**config.mk**
```make
export PLATFORM = asap7
export DESIGN_NAME = ahb_master_arb_flat
export DESIGN_NICKNAME = d
export VERILOG_FILES = /design/src/rtl/ahb_master_arb_pkg.sv /design/src/rtl/ahb_master_arb_if.sv /design/src/rtl/ahb_master_arb_rr_arb.sv /design/src/rtl/ahb_master_arb.sv /design/src/flat_wrapper.sv
export SDC_FILE = /design/constraint.sdc
export NUM_CORES = 1
export LEC_CHECK = 0
export BUFFER_PORTS_ARGS = -buffer_cell BUFx2_ASAP7_75t_R
export CAP_MARGIN = 20
export CORE_MARGIN = 0.5
export CORE_UTILIZATION = 52
export CORNER = BC
export DETAILED_ROUTE_END_ITERATION = 8
export PLACE_DENSITY = 0.95
export SETUP_SLACK_MARGIN = 30.0
export SLEW_MARGIN = 10
export SYNTH_ARGS = -nofsm -noshare
export SYNTH_HDL_FRONTEND = slang
export SYNTH_SLANG_ARGS = --single-unit
```
**constraint.sdc**
```tcl
# times in ps, capacitances in fF
create_clock -name clk -period 410 [get_ports clk]
set_input_delay 41 -clock clk [delete_from_list [all_inputs] [get_ports clk]]
set_output_delay 41 -clock clk [all_outputs]
set_load 5 [all_outputs]
```
**src/rtl/ahb_master_arb_pkg.sv**
```systemverilog
// ahb_master_arb_pkg: HBURST encodings, burst beat count and arbiter FSM states
package ahb_master_arb_pkg;
   localparam logic [2:0] HB_SINGLE = 3'd0;
   localparam logic [2:0] HB_INCR   = 3'd1;
   localparam logic [2:0] HB_WRAP4  = 3'd2;
   localparam logic [2:0] HB_INCR4  = 3'd3;
   localparam logic [2:0] HB_WRAP8  = 3'd4;
   localparam logic [2:0] HB_INCR8  = 3'd5;
   localparam logic [2:0] HB_WRAP16 = 3'd6;
   localparam logic [2:0] HB_INCR16 = 3'd7;
   typedef enum logic [1:0] {ST_IDLE, ST_ISSUE, ST_LOCKED} state_t;
   function automatic logic [4:0] burst_beats(input logic [2:0] b);
      case (b)
         HB_WRAP4, HB_INCR4:   return 5'd4;
         HB_WRAP8, HB_INCR8:   return 5'd8;
         HB_WRAP16, HB_INCR16: return 5'd16;
         default:              return 5'd1;
      endcase
   endfunction
endpackage

```
**src/rtl/ahb_master_arb_if.sv**
```systemverilog
// ahb_master_arb_if: channel-side and master-port signals; strobes only with AHB_ARB_WSTRB_EN
interface ahb_master_arb_if #(
   parameter int CH_NUM     = 4,
   parameter int ADDR_WIDTH = 32,
   parameter int DATA_WIDTH = 32
);
   logic [CH_NUM-1:0]            ch_valid;
   logic [CH_NUM*ADDR_WIDTH-1:0] ch_addr;
   logic [CH_NUM*3-1:0]          ch_burst;
   logic [CH_NUM*4-1:0]          ch_size;
   logic [CH_NUM-1:0]            ch_write;
   logic [CH_NUM*DATA_WIDTH-1:0] ch_wdata;
   logic [CH_NUM-1:0]            ch_ready;
   logic [CH_NUM-1:0]            ch_error;
   logic [DATA_WIDTH-1:0]        ch_rdata;
   logic                         m_valid;
   logic [ADDR_WIDTH-1:0]        m_addr;
   logic [2:0]                   m_burst;
   logic [3:0]                   m_size;
   logic                         m_write;
   logic [DATA_WIDTH-1:0]        m_wdata;
   logic                         m_ready;
   logic [DATA_WIDTH-1:0]        m_rdata;
   logic                         m_master_error;
   logic                         m_other_error;
`ifdef AHB_ARB_WSTRB_EN
   logic [CH_NUM*DATA_WIDTH/8-1:0] ch_strb;
   logic [DATA_WIDTH/8-1:0]        m_strb;
`endif
   modport master (
`ifdef AHB_ARB_WSTRB_EN
      input ch_strb, output m_strb,
`endif
      input ch_valid, ch_addr, ch_burst, ch_size, ch_write, ch_wdata,
      input m_ready, m_rdata, m_master_error, m_other_error,
      output ch_ready, ch_error, ch_rdata,
      output m_valid, m_addr, m_burst, m_size, m_write, m_wdata
   );
   modport slave (
`ifdef AHB_ARB_WSTRB_EN
      output ch_strb, input m_strb,
`endif
      output ch_valid, ch_addr, ch_burst, ch_size, ch_write, ch_wdata,
      output m_ready, m_rdata, m_master_error, m_other_error,
      input ch_ready, ch_error, ch_rdata,
      input m_valid, m_addr, m_burst, m_size, m_write, m_wdata
   );
endinterface

```
**src/rtl/ahb_master_arb_rr_arb.sv**
```systemverilog
// ahb_master_arb_rr_arb: round-robin pick of the first requester after the pointer
module ahb_master_arb_rr_arb #(
   parameter int CH_NUM = 4,
   parameter int IW     = $clog2(CH_NUM)
) (
   input  logic [CH_NUM-1:0] i_req,
   input  logic [IW-1:0]     i_ptr,
   output logic [CH_NUM-1:0] o_grant,
   output logic [IW-1:0]     o_idx
);
   localparam logic [CH_NUM-1:0] ONE = CH_NUM'(1);
   logic [IW-1:0] w_c;
   // scan from farthest to nearest so the nearest requester after the pointer is kept
   always_comb begin
      o_idx = '0;
      w_c   = '0;
      for (int k = CH_NUM; k >= 1; k--) begin
         w_c = IW'((int'(i_ptr) + k) % CH_NUM);
         if (i_req[w_c]) o_idx = w_c;
      end
      o_grant = |i_req ? ONE << o_idx : '0;
   end
endmodule

```
**src/rtl/ahb_master_arb.sv**
```systemverilog
// ahb_master_arb: N-channel round-robin front end with burst lock into one AHB master port; AHB_ARB_WSTRB_EN adds write strobes
module ahb_master_arb #(
   parameter int CH_NUM     = 4,
   parameter int ADDR_WIDTH = 32,
   parameter int DATA_WIDTH = 32
) (
   input logic             clk,
   input logic             rstn,
   ahb_master_arb_if.master bus
);
   import ahb_master_arb_pkg::*;
   localparam int IW = $clog2(CH_NUM);
   localparam logic [CH_NUM-1:0] ONE = CH_NUM'(1);
   state_t                r_state, w_next;
   logic [IW-1:0]         r_owner, r_ptr, w_win, w_sel;
   logic [CH_NUM-1:0]     w_gnt;
   logic [3:0]            r_cnt;
   logic                  w_load, w_done, w_err;
   logic [ADDR_WIDTH-1:0] r_addr;
   logic [2:0]            r_burst;
   logic [3:0]            r_size;
   logic                  r_write;
   logic [DATA_WIDTH-1:0] r_wdata;
`ifdef AHB_ARB_WSTRB_EN
   localparam int SW = DATA_WIDTH / 8;
   logic [SW-1:0]         r_strb;
`endif
   ahb_master_arb_rr_arb #(.CH_NUM(CH_NUM)) u_rr (
      .i_req   (bus.ch_valid),
      .i_ptr   (r_ptr),
      .o_grant (w_gnt),
      .o_idx   (w_win)
   );
   assign w_sel  = r_state == ST_LOCKED ? r_owner : w_win;
   assign w_load = r_state == ST_IDLE ? |w_gnt : r_state == ST_LOCKED && bus.ch_valid[r_owner];
   assign w_done = r_state == ST_ISSUE && bus.m_ready;
   assign w_err  = bus.m_master_error | bus.m_other_error;
   // state register
   always_ff @(posedge clk or negedge rstn)
      if (!rstn) r_state <= ST_IDLE;
      else       r_state <= w_next;
   // next state: load a beat, or on completion end/abort the burst or wait for the owner's next beat
   always_comb begin
      w_next = r_state;
      if (w_load)      w_next = ST_ISSUE;
      else if (w_done) w_next = (r_cnt == 4'd0 || w_err) ? ST_IDLE : ST_LOCKED;
   end
   // beat registers, owner, round-robin pointer and remaining-beat counter
   always_ff @(posedge clk or negedge rstn)
      if (!rstn) begin
         r_addr  <= '0;
         r_burst <= '0;
         r_size  <= '0;
         r_write <= 1'b0;
         r_wdata <= '0;
         r_owner <= '0;
         r_ptr   <= IW'(CH_NUM - 1);
         r_cnt   <= '0;
`ifdef AHB_ARB_WSTRB_EN
         r_strb  <= '0;
`endif
      end else if (w_load) begin
         r_addr  <= bus.ch_addr[w_sel*ADDR_WIDTH +: ADDR_WIDTH];
         r_burst <= bus.ch_burst[w_sel*3 +: 3];
         r_size  <= bus.ch_size[w_sel*4 +: 4];
         r_write <= bus.ch_write[w_sel];
         r_wdata <= bus.ch_wdata[w_sel*DATA_WIDTH +: DATA_WIDTH];
         r_owner <= w_sel;
         r_ptr   <= w_sel;
`ifdef AHB_ARB_WSTRB_EN
         r_strb  <= bus.ch_strb[w_sel*SW +: SW];
`endif
         if (r_state == ST_IDLE) r_cnt <= 4'(burst_beats(bus.ch_burst[w_sel*3 +: 3]) - 5'd1);
      end else if (w_done && !w_err && r_cnt != 4'd0) begin
         r_cnt <= r_cnt - 4'd1;
      end
   assign bus.m_valid  = r_state == ST_ISSUE;
   assign bus.m_addr   = r_addr;
   assign bus.m_burst  = r_burst;
   assign bus.m_size   = r_size;
   assign bus.m_write  = r_write;
   assign bus.m_wdata  = r_wdata;
`ifdef AHB_ARB_WSTRB_EN
   assign bus.m_strb   = r_strb;
`endif
   assign bus.ch_ready = w_done ? ONE << r_owner : '0;
   assign bus.ch_error = w_done && w_err ? ONE << r_owner : '0;
   assign bus.ch_rdata = w_done ? bus.m_rdata : '0;
endmodule

```
**src/flat_wrapper.sv**
```systemverilog
// flat-port wrapper written by rule: the top's interface ports become plain ports
module ahb_master_arb_flat import ahb_master_arb_pkg::*;
#(
   parameter int CH_NUM     = 4,
   parameter int ADDR_WIDTH = 32,
   parameter int DATA_WIDTH = 32
)
  (clk, rstn, bus_ch_valid, bus_ch_addr, bus_ch_burst, bus_ch_size, bus_ch_write, bus_ch_wdata, bus_m_ready, bus_m_rdata, bus_m_master_error, bus_m_other_error, bus_ch_ready, bus_ch_error, bus_ch_rdata, bus_m_valid, bus_m_addr, bus_m_burst, bus_m_size, bus_m_write, bus_m_wdata);
  ahb_master_arb_if #(.CH_NUM(CH_NUM), .ADDR_WIDTH(ADDR_WIDTH), .DATA_WIDTH(DATA_WIDTH)) bus_i ();
  input logic clk;
  input logic rstn;
  input wire logic [$bits(bus_i.ch_valid)-1:0] bus_ch_valid;
  input wire logic [$bits(bus_i.ch_addr)-1:0] bus_ch_addr;
  input wire logic [$bits(bus_i.ch_burst)-1:0] bus_ch_burst;
  input wire logic [$bits(bus_i.ch_size)-1:0] bus_ch_size;
  input wire logic [$bits(bus_i.ch_write)-1:0] bus_ch_write;
  input wire logic [$bits(bus_i.ch_wdata)-1:0] bus_ch_wdata;
  input wire logic [$bits(bus_i.m_ready)-1:0] bus_m_ready;
  input wire logic [$bits(bus_i.m_rdata)-1:0] bus_m_rdata;
  input wire logic [$bits(bus_i.m_master_error)-1:0] bus_m_master_error;
  input wire logic [$bits(bus_i.m_other_error)-1:0] bus_m_other_error;
  output wire logic [$bits(bus_i.ch_ready)-1:0] bus_ch_ready;
  output wire logic [$bits(bus_i.ch_error)-1:0] bus_ch_error;
  output wire logic [$bits(bus_i.ch_rdata)-1:0] bus_ch_rdata;
  output wire logic [$bits(bus_i.m_valid)-1:0] bus_m_valid;
  output wire logic [$bits(bus_i.m_addr)-1:0] bus_m_addr;
  output wire logic [$bits(bus_i.m_burst)-1:0] bus_m_burst;
  output wire logic [$bits(bus_i.m_size)-1:0] bus_m_size;
  output wire logic [$bits(bus_i.m_write)-1:0] bus_m_write;
  output wire logic [$bits(bus_i.m_wdata)-1:0] bus_m_wdata;
  assign bus_i.ch_valid = bus_ch_valid;
  assign bus_i.ch_addr = bus_ch_addr;
  assign bus_i.ch_burst = bus_ch_burst;
  assign bus_i.ch_size = bus_ch_size;
  assign bus_i.ch_write = bus_ch_write;
  assign bus_i.ch_wdata = bus_ch_wdata;
  assign bus_i.m_ready = bus_m_ready;
  assign bus_i.m_rdata = bus_m_rdata;
  assign bus_i.m_master_error = bus_m_master_error;
  assign bus_i.m_other_error = bus_m_other_error;
  assign bus_ch_ready = bus_i.ch_ready;
  assign bus_ch_error = bus_i.ch_error;
  assign bus_ch_rdata = bus_i.ch_rdata;
  assign bus_m_valid = bus_i.m_valid;
  assign bus_m_addr = bus_i.m_addr;
  assign bus_m_burst = bus_i.m_burst;
  assign bus_m_size = bus_i.m_size;
  assign bus_m_write = bus_i.m_write;
  assign bus_m_wdata = bus_i.m_wdata;
  ahb_master_arb #(.CH_NUM(CH_NUM), .ADDR_WIDTH(ADDR_WIDTH), .DATA_WIDTH(DATA_WIDTH)) u_core (.clk(clk), .rstn(rstn), .bus(bus_i));
endmodule
```
## Word-level counts from Yosys, hierarchy flattened

Cells that the tools add are included.

| storage, ports and cells | value |
|---|---|
| bits in registers | 82 |
| latch bits | 0 |
| bits in writable memories | 0 |
| bits in read-only memories | 0 |
| input port bits | 329 |
| output and inout bits | 113 |
| logic and storage cells | 87 |
| memories | 0 |

| operators by class | value |
|---|---|
| add/subtract/negate cells | 6 |
| multipliers | 1 |
| div/mod/pow operators | 0 |
| magnitude comparators | 6 |
| equal/unequal tests | 9 |
| shift-type cells | 6 |
| muxes and demuxes | 31 |
| bitwise operators | 1 |
| reduce and logical (&&, ||, !) cells | 18 |

Operators by type and width:

| kind | count |
|---|---|
| variable part select 128 x 8 -> 32 bit | 2 |
| two-way mux 32 bit | 1 |
| two-way mux 4 bit | 8 |
| < comparator 2 x 3 -> 1 bit (second input constant) | 6 |
| two-way mux 2 bit | 8 |
| variable part select 16 x 5 -> 4 bit | 1 |
| binary-select mux 1 bit (select 2 bit) | 6 |
| equality test 3 bit (second input constant) | 4 |
| case mux 4 bit (3 select lines) | 1 |
| variable part select 12 x 5 -> 3 bit | 1 |
| OR reduction 4 bit | 2 |
| << shifter 1 x 2 -> 4 bit (first input constant) | 2 |
| subtractor 4 x 1 -> 4 bit (second input constant) | 2 |
| two-way mux 1 bit | 7 |
| equality test 3 x 2 -> 1 bit (second input constant) | 2 |
| OR reduction 2 bit | 3 |
| logical AND 1 bit | 5 |
| adder 2 x 1 -> 2 bit (second input constant) | 2 |
| adder 2 bit (second input constant) | 2 |
| logical NOT 4 bit | 1 |
| multiplier 2 x 2 -> 4 bit (second input constant) | 1 |
| nonzero test 2 bit | 2 |
| nonzero test 4 bit | 1 |
| equality test 2 x 1 -> 1 bit (second input constant) | 1 |
| 7 further kinds | 7 |

## Logic depth before layout (Yosys ltp)

Gate-level depths: netlist of the first run.

| depth | value |
|---|---|
| depth after elaboration | 18 |
| depth in mapped cells | 10 |
| mapped depth without buffers | 7 |

## By module

Synthesis of the first run repeated with hierarchy kept, for this count alone.

| unflattened totals | value |
|---|---|
| cell total of the unflattened synthesis | 858 |
| area, all modules | 98.488 sq um |

By module, submodules not included:

| module | times used | cells an instance | area an instance (sq um) | seq. area each (sq um) |
|---|---|---|---|---|
| ahb_master_arb | 1 | 826 | 95.412 | 31.085 |
| ahb_master_arb_rr_arb | 1 | 32 | 3.076 | 0.000 |

## Worst setup path before layout of the first run

Ideal clock, no wire load.

| timing | value |
|---|---|
| kind | register -> register |
| start | register u_core.r_ptr[0] |
| end | register u_core.r_cnt[0] |
| setup time | 15.6 ps |
| arrival | 219.3 ps |
| required time | 394.4 ps |
| setup slack | 175.1 ps |
| cell stages (with the launch flop) | 9 |
| path buffers | 1 |
| period minus slack after synthesis | 234.9 ps |
| path through | DFFASRHQNx1 -> INVx1 -> AO22x1 -> AO221x1 -> BUFx3 -> AND5x1 -> AOI21x1 -> AND4x1 -> OAI22x1 |

| between the ends | value |
|---|---|
| cells in the longest elaborated chain, start to end | 18 |
| elaborated cells between the ends (all ways) | 41 |
| classes of those cells | add/sub (5); mul (1); eq/ne (7); shift (2); mux (20); reduce/logical (6) |

RTL lines:

| item | line | RTL |
|---|---|---|
| start, declared | ahb_master_arb.sv:15 | `logic [IW-1:0] r_owner, r_ptr, w_win, w_sel;` |
| start signal, assigned | ahb_master_arb.sv:57 | `r_ptr <= IW'(CH_NUM - 1);` |
| start signal, assigned | ahb_master_arb.sv:69 | `r_ptr <= w_sel;` |
| adder 2 x 1 -> 2 bit | ahb_master_arb_rr_arb.sv:18 | `w_c = IW'((int'(i_ptr) + k) % CH_NUM);` |
| binary-select mux 1 bit (select 2 bit) | ahb_master_arb_rr_arb.sv:19 | `if (i_req[w_c]) o_idx = w_c;` |
| two-way mux 1 bit (implied by the code) | ahb_master_arb_rr_arb.sv:19 |  |
| two-way mux 2 bit (3 in a row) | ahb_master_arb_rr_arb.sv:19 |  |
| two-way mux 2 bit (*) | ahb_master_arb_rr_arb.sv:19 |  |
| two-way mux 2 bit | ahb_master_arb.sv:34 | `assign w_sel = r_state == ST_LOCKED ? r_owner : w_win;` |
| multiplier 2 x 2 -> 4 bit | ahb_master_arb.sv:73 | `if (r_state == ST_IDLE) r_cnt <= 4'(burst_beats(bus.ch_burst[w_sel*3 +: 3]) - 5'd1);` |
| variable part select 12 x 5 -> 3 bit | ahb_master_arb.sv:73 |  |
| equality test 3 bit / equality test 3 x 2 -> 1 bit (equally long branches) | ahb_master_arb_pkg.sv:13 | `case (b)` |
| OR reduction 2 bit | ahb_master_arb_pkg.sv:13 |  |
| case mux 4 bit (3 select lines) | ahb_master_arb_pkg.sv:13 |  |
| two-way mux 4 bit | ahb_master_arb.sv:73 |  |
| two-way mux 4 bit | ahb_master_arb.sv:62 | `end else if (w_load) begin` |
| subtractor 4 x 1 -> 4 bit | ahb_master_arb.sv:73 |  |
| two-way mux 4 bit | ahb_master_arb.sv:73 |  |
| two-way mux 4 bit | ahb_master_arb.sv:62 |  |
| end signal, assigned | ahb_master_arb.sv:73 |  |
| end signal, assigned | ahb_master_arb.sv:75 | `r_cnt <= r_cnt - 4'd1;` |
| end, declared | ahb_master_arb.sv:17 | `logic [3:0] r_cnt;` |

Every way passes the cells marked *; elsewhere a longest branch is shown, timed or not. The select of a mux whose other input is x is not followed.
A chain may end at the register's enable or synchronous reset.

## Worst setup path in the final report of the first run

| timing | value |
|---|---|
| start | register u_core.r_state[0] |
| end | register u_core.r_cnt[0] |

| between the ends | value |
|---|---|
| cells in the longest elaborated chain, start to end | 12 |
| elaborated cells between the ends (all ways) | 29 |
| classes of those cells | add/sub (1); mul (1); eq/ne (9); shift (1); mux (7); reduce/logical (10) |

RTL lines:

| item | line | RTL |
|---|---|---|
| start, declared | ahb_master_arb.sv:14 | `state_t r_state, w_next;` |
| start signal, assigned | ahb_master_arb.sv:41 | `else r_state <= w_next;` |
| equality test 2 bit | ahb_master_arb.sv:34, ahb_master_arb.sv:35 |  |
| two-way mux 2 bit | ahb_master_arb.sv:34 |  |
| multiplier 2 x 2 -> 4 bit | ahb_master_arb.sv:73 |  |
| variable part select 12 x 5 -> 3 bit | ahb_master_arb.sv:73 |  |
| equality test 3 bit / equality test 3 x 2 -> 1 bit (equally long branches) | ahb_master_arb_pkg.sv:13 |  |
| OR reduction 2 bit | ahb_master_arb_pkg.sv:13 |  |
| case mux 4 bit (3 select lines) | ahb_master_arb_pkg.sv:13 |  |
| two-way mux 4 bit | ahb_master_arb.sv:73 |  |
| two-way mux 4 bit | ahb_master_arb.sv:62 |  |
| subtractor 4 x 1 -> 4 bit | ahb_master_arb.sv:73 |  |
| two-way mux 4 bit | ahb_master_arb.sv:73 |  |
| two-way mux 4 bit | ahb_master_arb.sv:62 |  |

Parallel ways exist; a longest one is shown, timed or not. The select of a mux whose other input is x is not followed.

==> results.yml, run 1 <==
global_routing:
  grt_use_total_pct: 15.2
  grt_max_degree: 147
  grt_pass1_wl_um: 4870
  grt_pass1_vias: 10100
  grt_overflow: 0
power_and_ir_drop:
  ir_worst_vdd_v: 0.00866
  switchingPower_mw: 1.59
  power.share.switching_pct: 47.0
  leakagePower_nw: 71.8
  seqPwrFrac_pct: 18.4
  power_frac_comb_pct: 75.2
  pwr-share-clk_pct: 6.4
  power_mw: 3.38
  power.density_nw_per_um2: 23000
  power.internal_mw: 1.79
logic_synthesis:
  ys_seq_area_share_pct: 27.7
  syn_area_sq_um: 112
  synth-xor-area-share_pct: 0
  syn_inst: 836
  synthTopCellsByArea: "DFFASRHQNx1, AO221x1, AND3x1"
  avgSynthCellArea_sq_um: 0.134
  synth-seq-cells: 82
  synth_top_area_share_pct: 27.7
  synth-main-ff-cell: "DFFASRHQNx1"
  synthSimpleGateAreaFrac_pct: 23.3
  synth_warnings: 1
  synthAdderAreaFrac_pct: 0
  synth_top_cell_by_area: "DFFASRHQNx1"
  synth-compound-area-share_pct: 37.6
  synth_comb_area_leader: "compound AO/OA/AOI/OAI gates"
  synthArstFlopShare_pct: 100
  ys_types: 38
die:
  die_area_sq_um: 246
  die_x_um: 15.7
  io_pins: 442
  initial_core_util_pct: 52.7
  row_count: 54
  die_h_um: 15.7
  coreArea_sq_um: 213
routing:
  antenna_left: 0
  dr.pass1.iters: 5
  vias: 10900
  dr_wl_m4_um: 577
  drc: 0
  post_drt_wl_per_cell_um: 2.33
  wl_um: 3230
  wl_m3_um: 1550
  wl_m2_um: 910
  vias_per_cell: 7.88
  first_iter_violations: 552
worst_setup_path:
  cp.depth: 7
  crit_family: "simple AND/OR/NAND/NOR gates"
  crit_fanout: 146
  reg2reg_to: "u_core.r_cnt[0]"
  crit_end: "u_core.r_cnt[0]"
  critPathRequiredTime_ps: 451
  start_kind: "flop"
  crit_path_end_kind: "flop"
  path_class: "reg2reg"
  cp_cell_sequence: "INVx1 -> OR3x4 -> BUFx6f -> AND5x1 -> AOI21x1 -> AND4x1 -> OAI22x1"
  crit_path_top_delay_cell: "AND5x1"
  reg2reg_slack_ps: -81
  critPathMaxStageDelay_ps: 82
  rr_startpoint: "u_core.r_state[0]"
  r2r_cells: 7
  cp-startpoint: "u_core.r_state[0]"
  crit_arrival_ps: 532
  path_buf_inv: 2
clocking:
  cts_resized: 0
  cts-root-buf: "BUFx4"
  clock_latency_ps: 48
  hold_buffers: 0
  clock-sinks: 82
  postCtsSetupRepairBufs: 0
  cts.reportedPaths.clkPinSlew_ps: 21
  cts.path.max_buffers: 2
  cts_tree: "built"
  htreeDepth: 3
  cts_buffers: 9
job:
  drv_cap: 0
sta:
  slew_headroom_pct: -81.6
  timing.hold.ws_ps: 21.3
  finalSetupViolations: 46
  skew_ps: 2.98
  period_minus_slack_ps: 491
  setup_slack_ps: -80.6
  slew_viol_final: 114
  fin_crit_sh_pct: 120
  max_slew.worst_pin.slew_ps: 581
  max_freq_mhz: 2040
  finalHoldViolCount: 0
  rsz0062_at_grt: "no"
outcome:
  status: "finished with violations"
  violations: "max-slew violations, negative setup slack"
worst_hold_path:
  hold_path_class: "in2reg"
layout:
  layout-area-overhead-vs-synth_pct: 30.6
  multi_input_area_sq_um: 68.7
  drive_above_1_share_pct: 47.2
  layout.area.seq_sq_um: 31.1
  stdcell_count: 1387
  final_util_pct: 68.8
  fillers: 1057
  fin_nets: 1603
  antennaDiodeCount: 0
placement:
  gp_congestion: 0.575
  place_hpwl_um: 2400
  dp_cells: 1371
  portBuffers: 441
## logic make-up (layout without fill, tap and decap cells)
family,after synthesis,count (layout)
AND/OR/NAND/NOR,295,295
AO/OA/AOI/OAI,254,254
buffers and inverters,204,566
flip-flops,82,82
other,1,82
## sequential cells by signal (all words and copies together), names as in the netlist
| register | cells |
|---|---|
| u_core.bus.m_wdata | 32 |
| u_core.bus.m_addr | 32 |
| u_core.bus.m_write | 1 |
| u_core.r_ptr | 2 |
| u_core.r_cnt | 4 |
| u_core.bus.m_burst | 3 |
| u_core.bus.m_size | 4 |
| u_core.r_owner | 2 |
| u_core.r_state | 2 |
## synthesized netlist by cell type, types with 2 or more instances
library cell / number
AND3x1: 224
AO221x1: 144
BUFx2: 96
INVx1: 89
DFFASRHQNx1: 82
AO31x2: 70
AND2x2: 39
AO21x1: 9
BUFx3: 9
NAND2x1: 9
OR3x1: 7
AND4x1: 6
OAI21x1: 6
AO32x1: 5
BUFx6f: 4
AOI21x1: 3
INVx2: 3
OA211x2: 3
OA21x2: 3
AO22x1: 2
AOI221x1: 2
BUFx4f: 2
NAND2x2: 2
NOR2x1: 2
OR5x1: 2
## power groups by stage
stage	combinational (mW)	clock, mW	sequential, mW
6_report	2.54	0.217	0.620
5_1_grt	2.59	0.227	0.628
4_1_cts	2.50	0.218	0.620
3_5_place_dp	2.49	0	0.630
3_3_place_gp	2.46	0	0.625
2_1_floorplan	2.16	0	0.599
## metal layers
metal | up-vias | GRT usage (%) | share of wire, %
M7 | - | 0 | 0
M6 | 0 | 0 | 0
M5 | 0 | 5.34 | 6.1
M4 | 261 | 4.83 | 18
M3 | 1353 | 31.3 | 48
M2 | 5323 | 32.4 | 28
M1 | 3995 | - | -
## stage by stage
stage / setup slack (ps) / TNS (ps) / instance area, sq um
after floorplan: 175 / 0 / 116
after global placement: 100 / 0 / 145
after detailed placement: 94.6 / 0 / 145
after CTS: 88.3 / 0 / 147
after global routing: 77.8 / 0 / 147
final: -80.6 / -1538 / 147
## layout by cell type, fill, tap and decap left out, types with 6 or more instances in the layout
master       count
AND2x2          39
AND3x1         224
AND4x1           6
AO21x1           9
AO221x1        143
AO31x2          70
BUFx2          441
BUFx3           11
BUFx4            9
DFFASRHQNx1     82
INVx1           89
NAND2x1          9
OAI21x1          6
TIEHIx1         82
## worst min-delay path: cells and delay by family
| family | cells | cell delay (ps) |
|---|---|---|
| buffers and inverters | 1 | 10 |
| AOI/OAI and AO/OA | 2 | 33 |
## how the worst min path moves through the flow
stage	start	endpoint	slack, ps	cells past startpoint
finish	bus_ch_wdata[30]	u_core.bus.m_wdata[30]	21	3
global route	bus_ch_addr[8]	u_core.bus.m_addr[8]	18	3
CTS	bus_ch_wdata[12]	u_core.bus.m_wdata[12]	20	3
detailed placement	u_core.r_cnt[0]	u_core.r_cnt[0]	47	1
global placement	u_core.r_cnt[0]	u_core.r_cnt[0]	46	1
floorplan	rstn	u_core.r_ptr[0]	15	0
## final cells by class
cell class / count / share of cell area [%]
Clock buffer: 12 / 1.06
Clock inverter: 4 / 0.248
Inverter: 93 / 2.83
Multi-Input combinational cell: 549 / 46.8
Sequential cell: 82 / 21.2
Tap cell: 108 / 2.15
Tie cell: 82 / 2.44
Timing Repair Buffer: 457 / 23.3
(Power assumes the default switching activity.)
==> run 2: changes to the inputs <==
--- a/config.mk
+++ b/config.mk
@@ -5,13 +5,13 @@
 export SDC_FILE = /design/constraint.sdc
 export NUM_CORES = 1
 export LEC_CHECK = 0
-export BUFFER_PORTS_ARGS = -buffer_cell BUFx2_ASAP7_75t_R
 export CAP_MARGIN = 20
 export CORE_MARGIN = 0.5
-export CORE_UTILIZATION = 52
+export CORE_UTILIZATION = 53
 export CORNER = BC
 export DETAILED_ROUTE_END_ITERATION = 8
-export PLACE_DENSITY = 0.95
+export DONT_BUFFER_PORTS = 1
+export PLACE_DENSITY = 0.82
 export SETUP_SLACK_MARGIN = 30.0
 export SLEW_MARGIN = 10
 export SYNTH_ARGS = -nofsm -noshare
==> run 2 against run 1 <==
  * Critical endpoint unchanged
  * First-iteration DRC count down 9.8%
  * Critical path type unchanged
  * Wire length shrank 7.1%
  * Total power is 9.3% lower
  * Die area is 1.8% lower
  * The run now ends clean
  * Sequential share of layout area grew 6.0 points
  * Non-clock buffer count down 438
  * Via count decreased by 16%
==> results.yml, run 2 (synthesis results as in run 1) <==
sta:
  rsz0062_at_grt: "no"
  finalSetupViolations: 0
  fin_crit_sh_pct: 91.8
  period_minus_slack_ps: 376
  setup_slack_ps: 33.6
  timing.hold.ws_ps: 5.93
  max_freq_mhz: 2660
  slew_viol_final: 0
  slew_headroom_pct: 21.1
  finalHoldViolCount: 0
  finalSetupTns_ps: 0
  max_slew.worst_pin.slew_ps: 253
  skew_ps: 2.19
global_routing:
  grt_overflow: 0
  use_m3_pct: 26.9
  grt_use_total_pct: 14.3
  m2_usage_pct: 31.3
  grt_max_degree: 142
  grt_pass1_vias: 8229
  grt_pass1_wl_um: 4460
  grt_most_used_layer: "M2"
  use_m4_pct: 6.35
placement:
  place_hpwl_um: 2170
  gp_congestion: 0.591
  portBuffers: 0
  dp_cells: 929
  dp_slack_ps: 89.2
routing:
  first_iter_violations: 498
  wl_um: 3010
  vias_per_cell: 9.75
  dr_wl_m4_um: 564
  antenna_left: 0
  dr.pass1.iters: 5
  wl_m2_um: 860
  drc: 0
  vias: 9224
  wl_m3_um: 1340
  post_drt_wl_per_cell_um: 3.18
worst_setup_path:
  rr_startpoint: "u_core.r_state[0]"
  crit_arrival_ps: 417
  reg2reg_to: "u_core.r_cnt[0]"
  path_class: "reg2reg"
  critPathRequiredTime_ps: 451
  reg2reg_slack_ps: 34
  crit_path_end_kind: "flop"
  crit_end: "u_core.r_cnt[0]"
  start_kind: "flop"
  cp-startpoint: "u_core.r_state[0]"
  crit_fanout: 107
  r2r_cells: 7
clocking:
  cts.path.max_buffers: 2
  cts_buffers: 9
  cts.reportedPaths.clkPinSlew_ps: 20
  clock-sinks: 82
  htreeDepth: 3
  cts-root-buf: "BUFx4"
  clock_latency_ps: 47
  cts_tree: "built"
layout:
  final_common_cell: "AND3x1"
  fillers: 1040
  stdcell_count: 946
  fin_nets: 1165
  most-common-layout-cells: "AND3x1, AO221x1, INVx1"
  layout.area.seq_sq_um: 31.1
  drive_above_1_share_pct: 19.6
  antennaDiodeCount: 0
  layout-area-overhead-vs-synth_pct: 1.67
  multi_input_area_sq_um: 68.7
power_and_ir_drop:
  power.density_nw_per_um2: 26800
  ir_worst_vdd_v: 0.00656
  power_mw: 3.06
  leakagePower_nw: 51.9
die:
  coreArea_sq_um: 207
  die_area_sq_um: 242
  die_h_um: 15.6
  io_pins: 442
  row_count: 53
  initial_core_util_pct: 54.3
  die_x_um: 15.6
worst_hold_path:
  hold_path_class: "in2async"
job:
  drv_cap: 0
outcome:
  status: "finished clean"
## run 2: cell count changes in the layout (fill, tap and decap cells not counted), moves of 2 or more
cell   change
BUFx8      +2
INVx5      -2
BUFx3      +3
BUFx2    -438
## run 2: report_power, final
part | internal, mW | switching [mW]
combinational | 0.905 | 1.33
sequential | 0.540 | 0.0838
clock | 0.0983 | 0.103
## run 2: worst min-delay path by stage
stage,to,cells past startpoint
after floorplan,u_core.r_ptr[0],0
after global routing,u_core.bus.m_size[0],2
after CTS,u_core.bus.m_addr[1],2
after detailed placement,u_core.bus.m_wdata[4],0
final,u_core.bus.m_wdata[4],2
after global placement,u_core.bus.m_wdata[1],0
## run 2: repair_timing
item | in CTS | in global routing
setup buffers | 0 | 0
hold endpoints to repair | 82 | 0
hold buffers | 2 | 0
endpoints found under the setup margin | 0 | 0
## run 2: area by class of cell
cell class	instances	share of cell area (%)
Tie cell	82	3.14
Inverter	93	3.64
Multi-Input combinational cell	549	60.1
Timing Repair Buffer	19	1.67
Clock buffer	14	1.44
Tap cell	106	2.71
Clock inverter	1	0.0766
Sequential cell	82	27.2
## run 2: worst max-delay path, stage by stage, from the launching register on
cell and delay, ps:
DFFASRHQNx1 72, INVx1 28, OR3x4 57, BUFx6f 37, AND5x1 50, AOI21x1 13, AND4x1 30, OAI22x1 10
## run 2: through the flow
| stage | area [sq um] | util (%) |
|---|---|---|
| after global routing | 114 | 55.2 |
| after CTS | 114 | 55.2 |
| after global placement | 112 | 54.2 |
| final | 114 | 55.2 |
| after floorplan | 116 | - |
| after detailed placement | 112 | 54.2 |
## run 2: routing by layer
| layer | share of wire, % | vias up |
|---|---|---|
| M1 | - | 3118 |
| M2 | 29 | 4572 |
| M3 | 45 | 1264 |
| M4 | 19 | 268 |
| M5 | 8.0 | 2 |
| M6 | 0 | 0 |
| M7 | 0 | - |
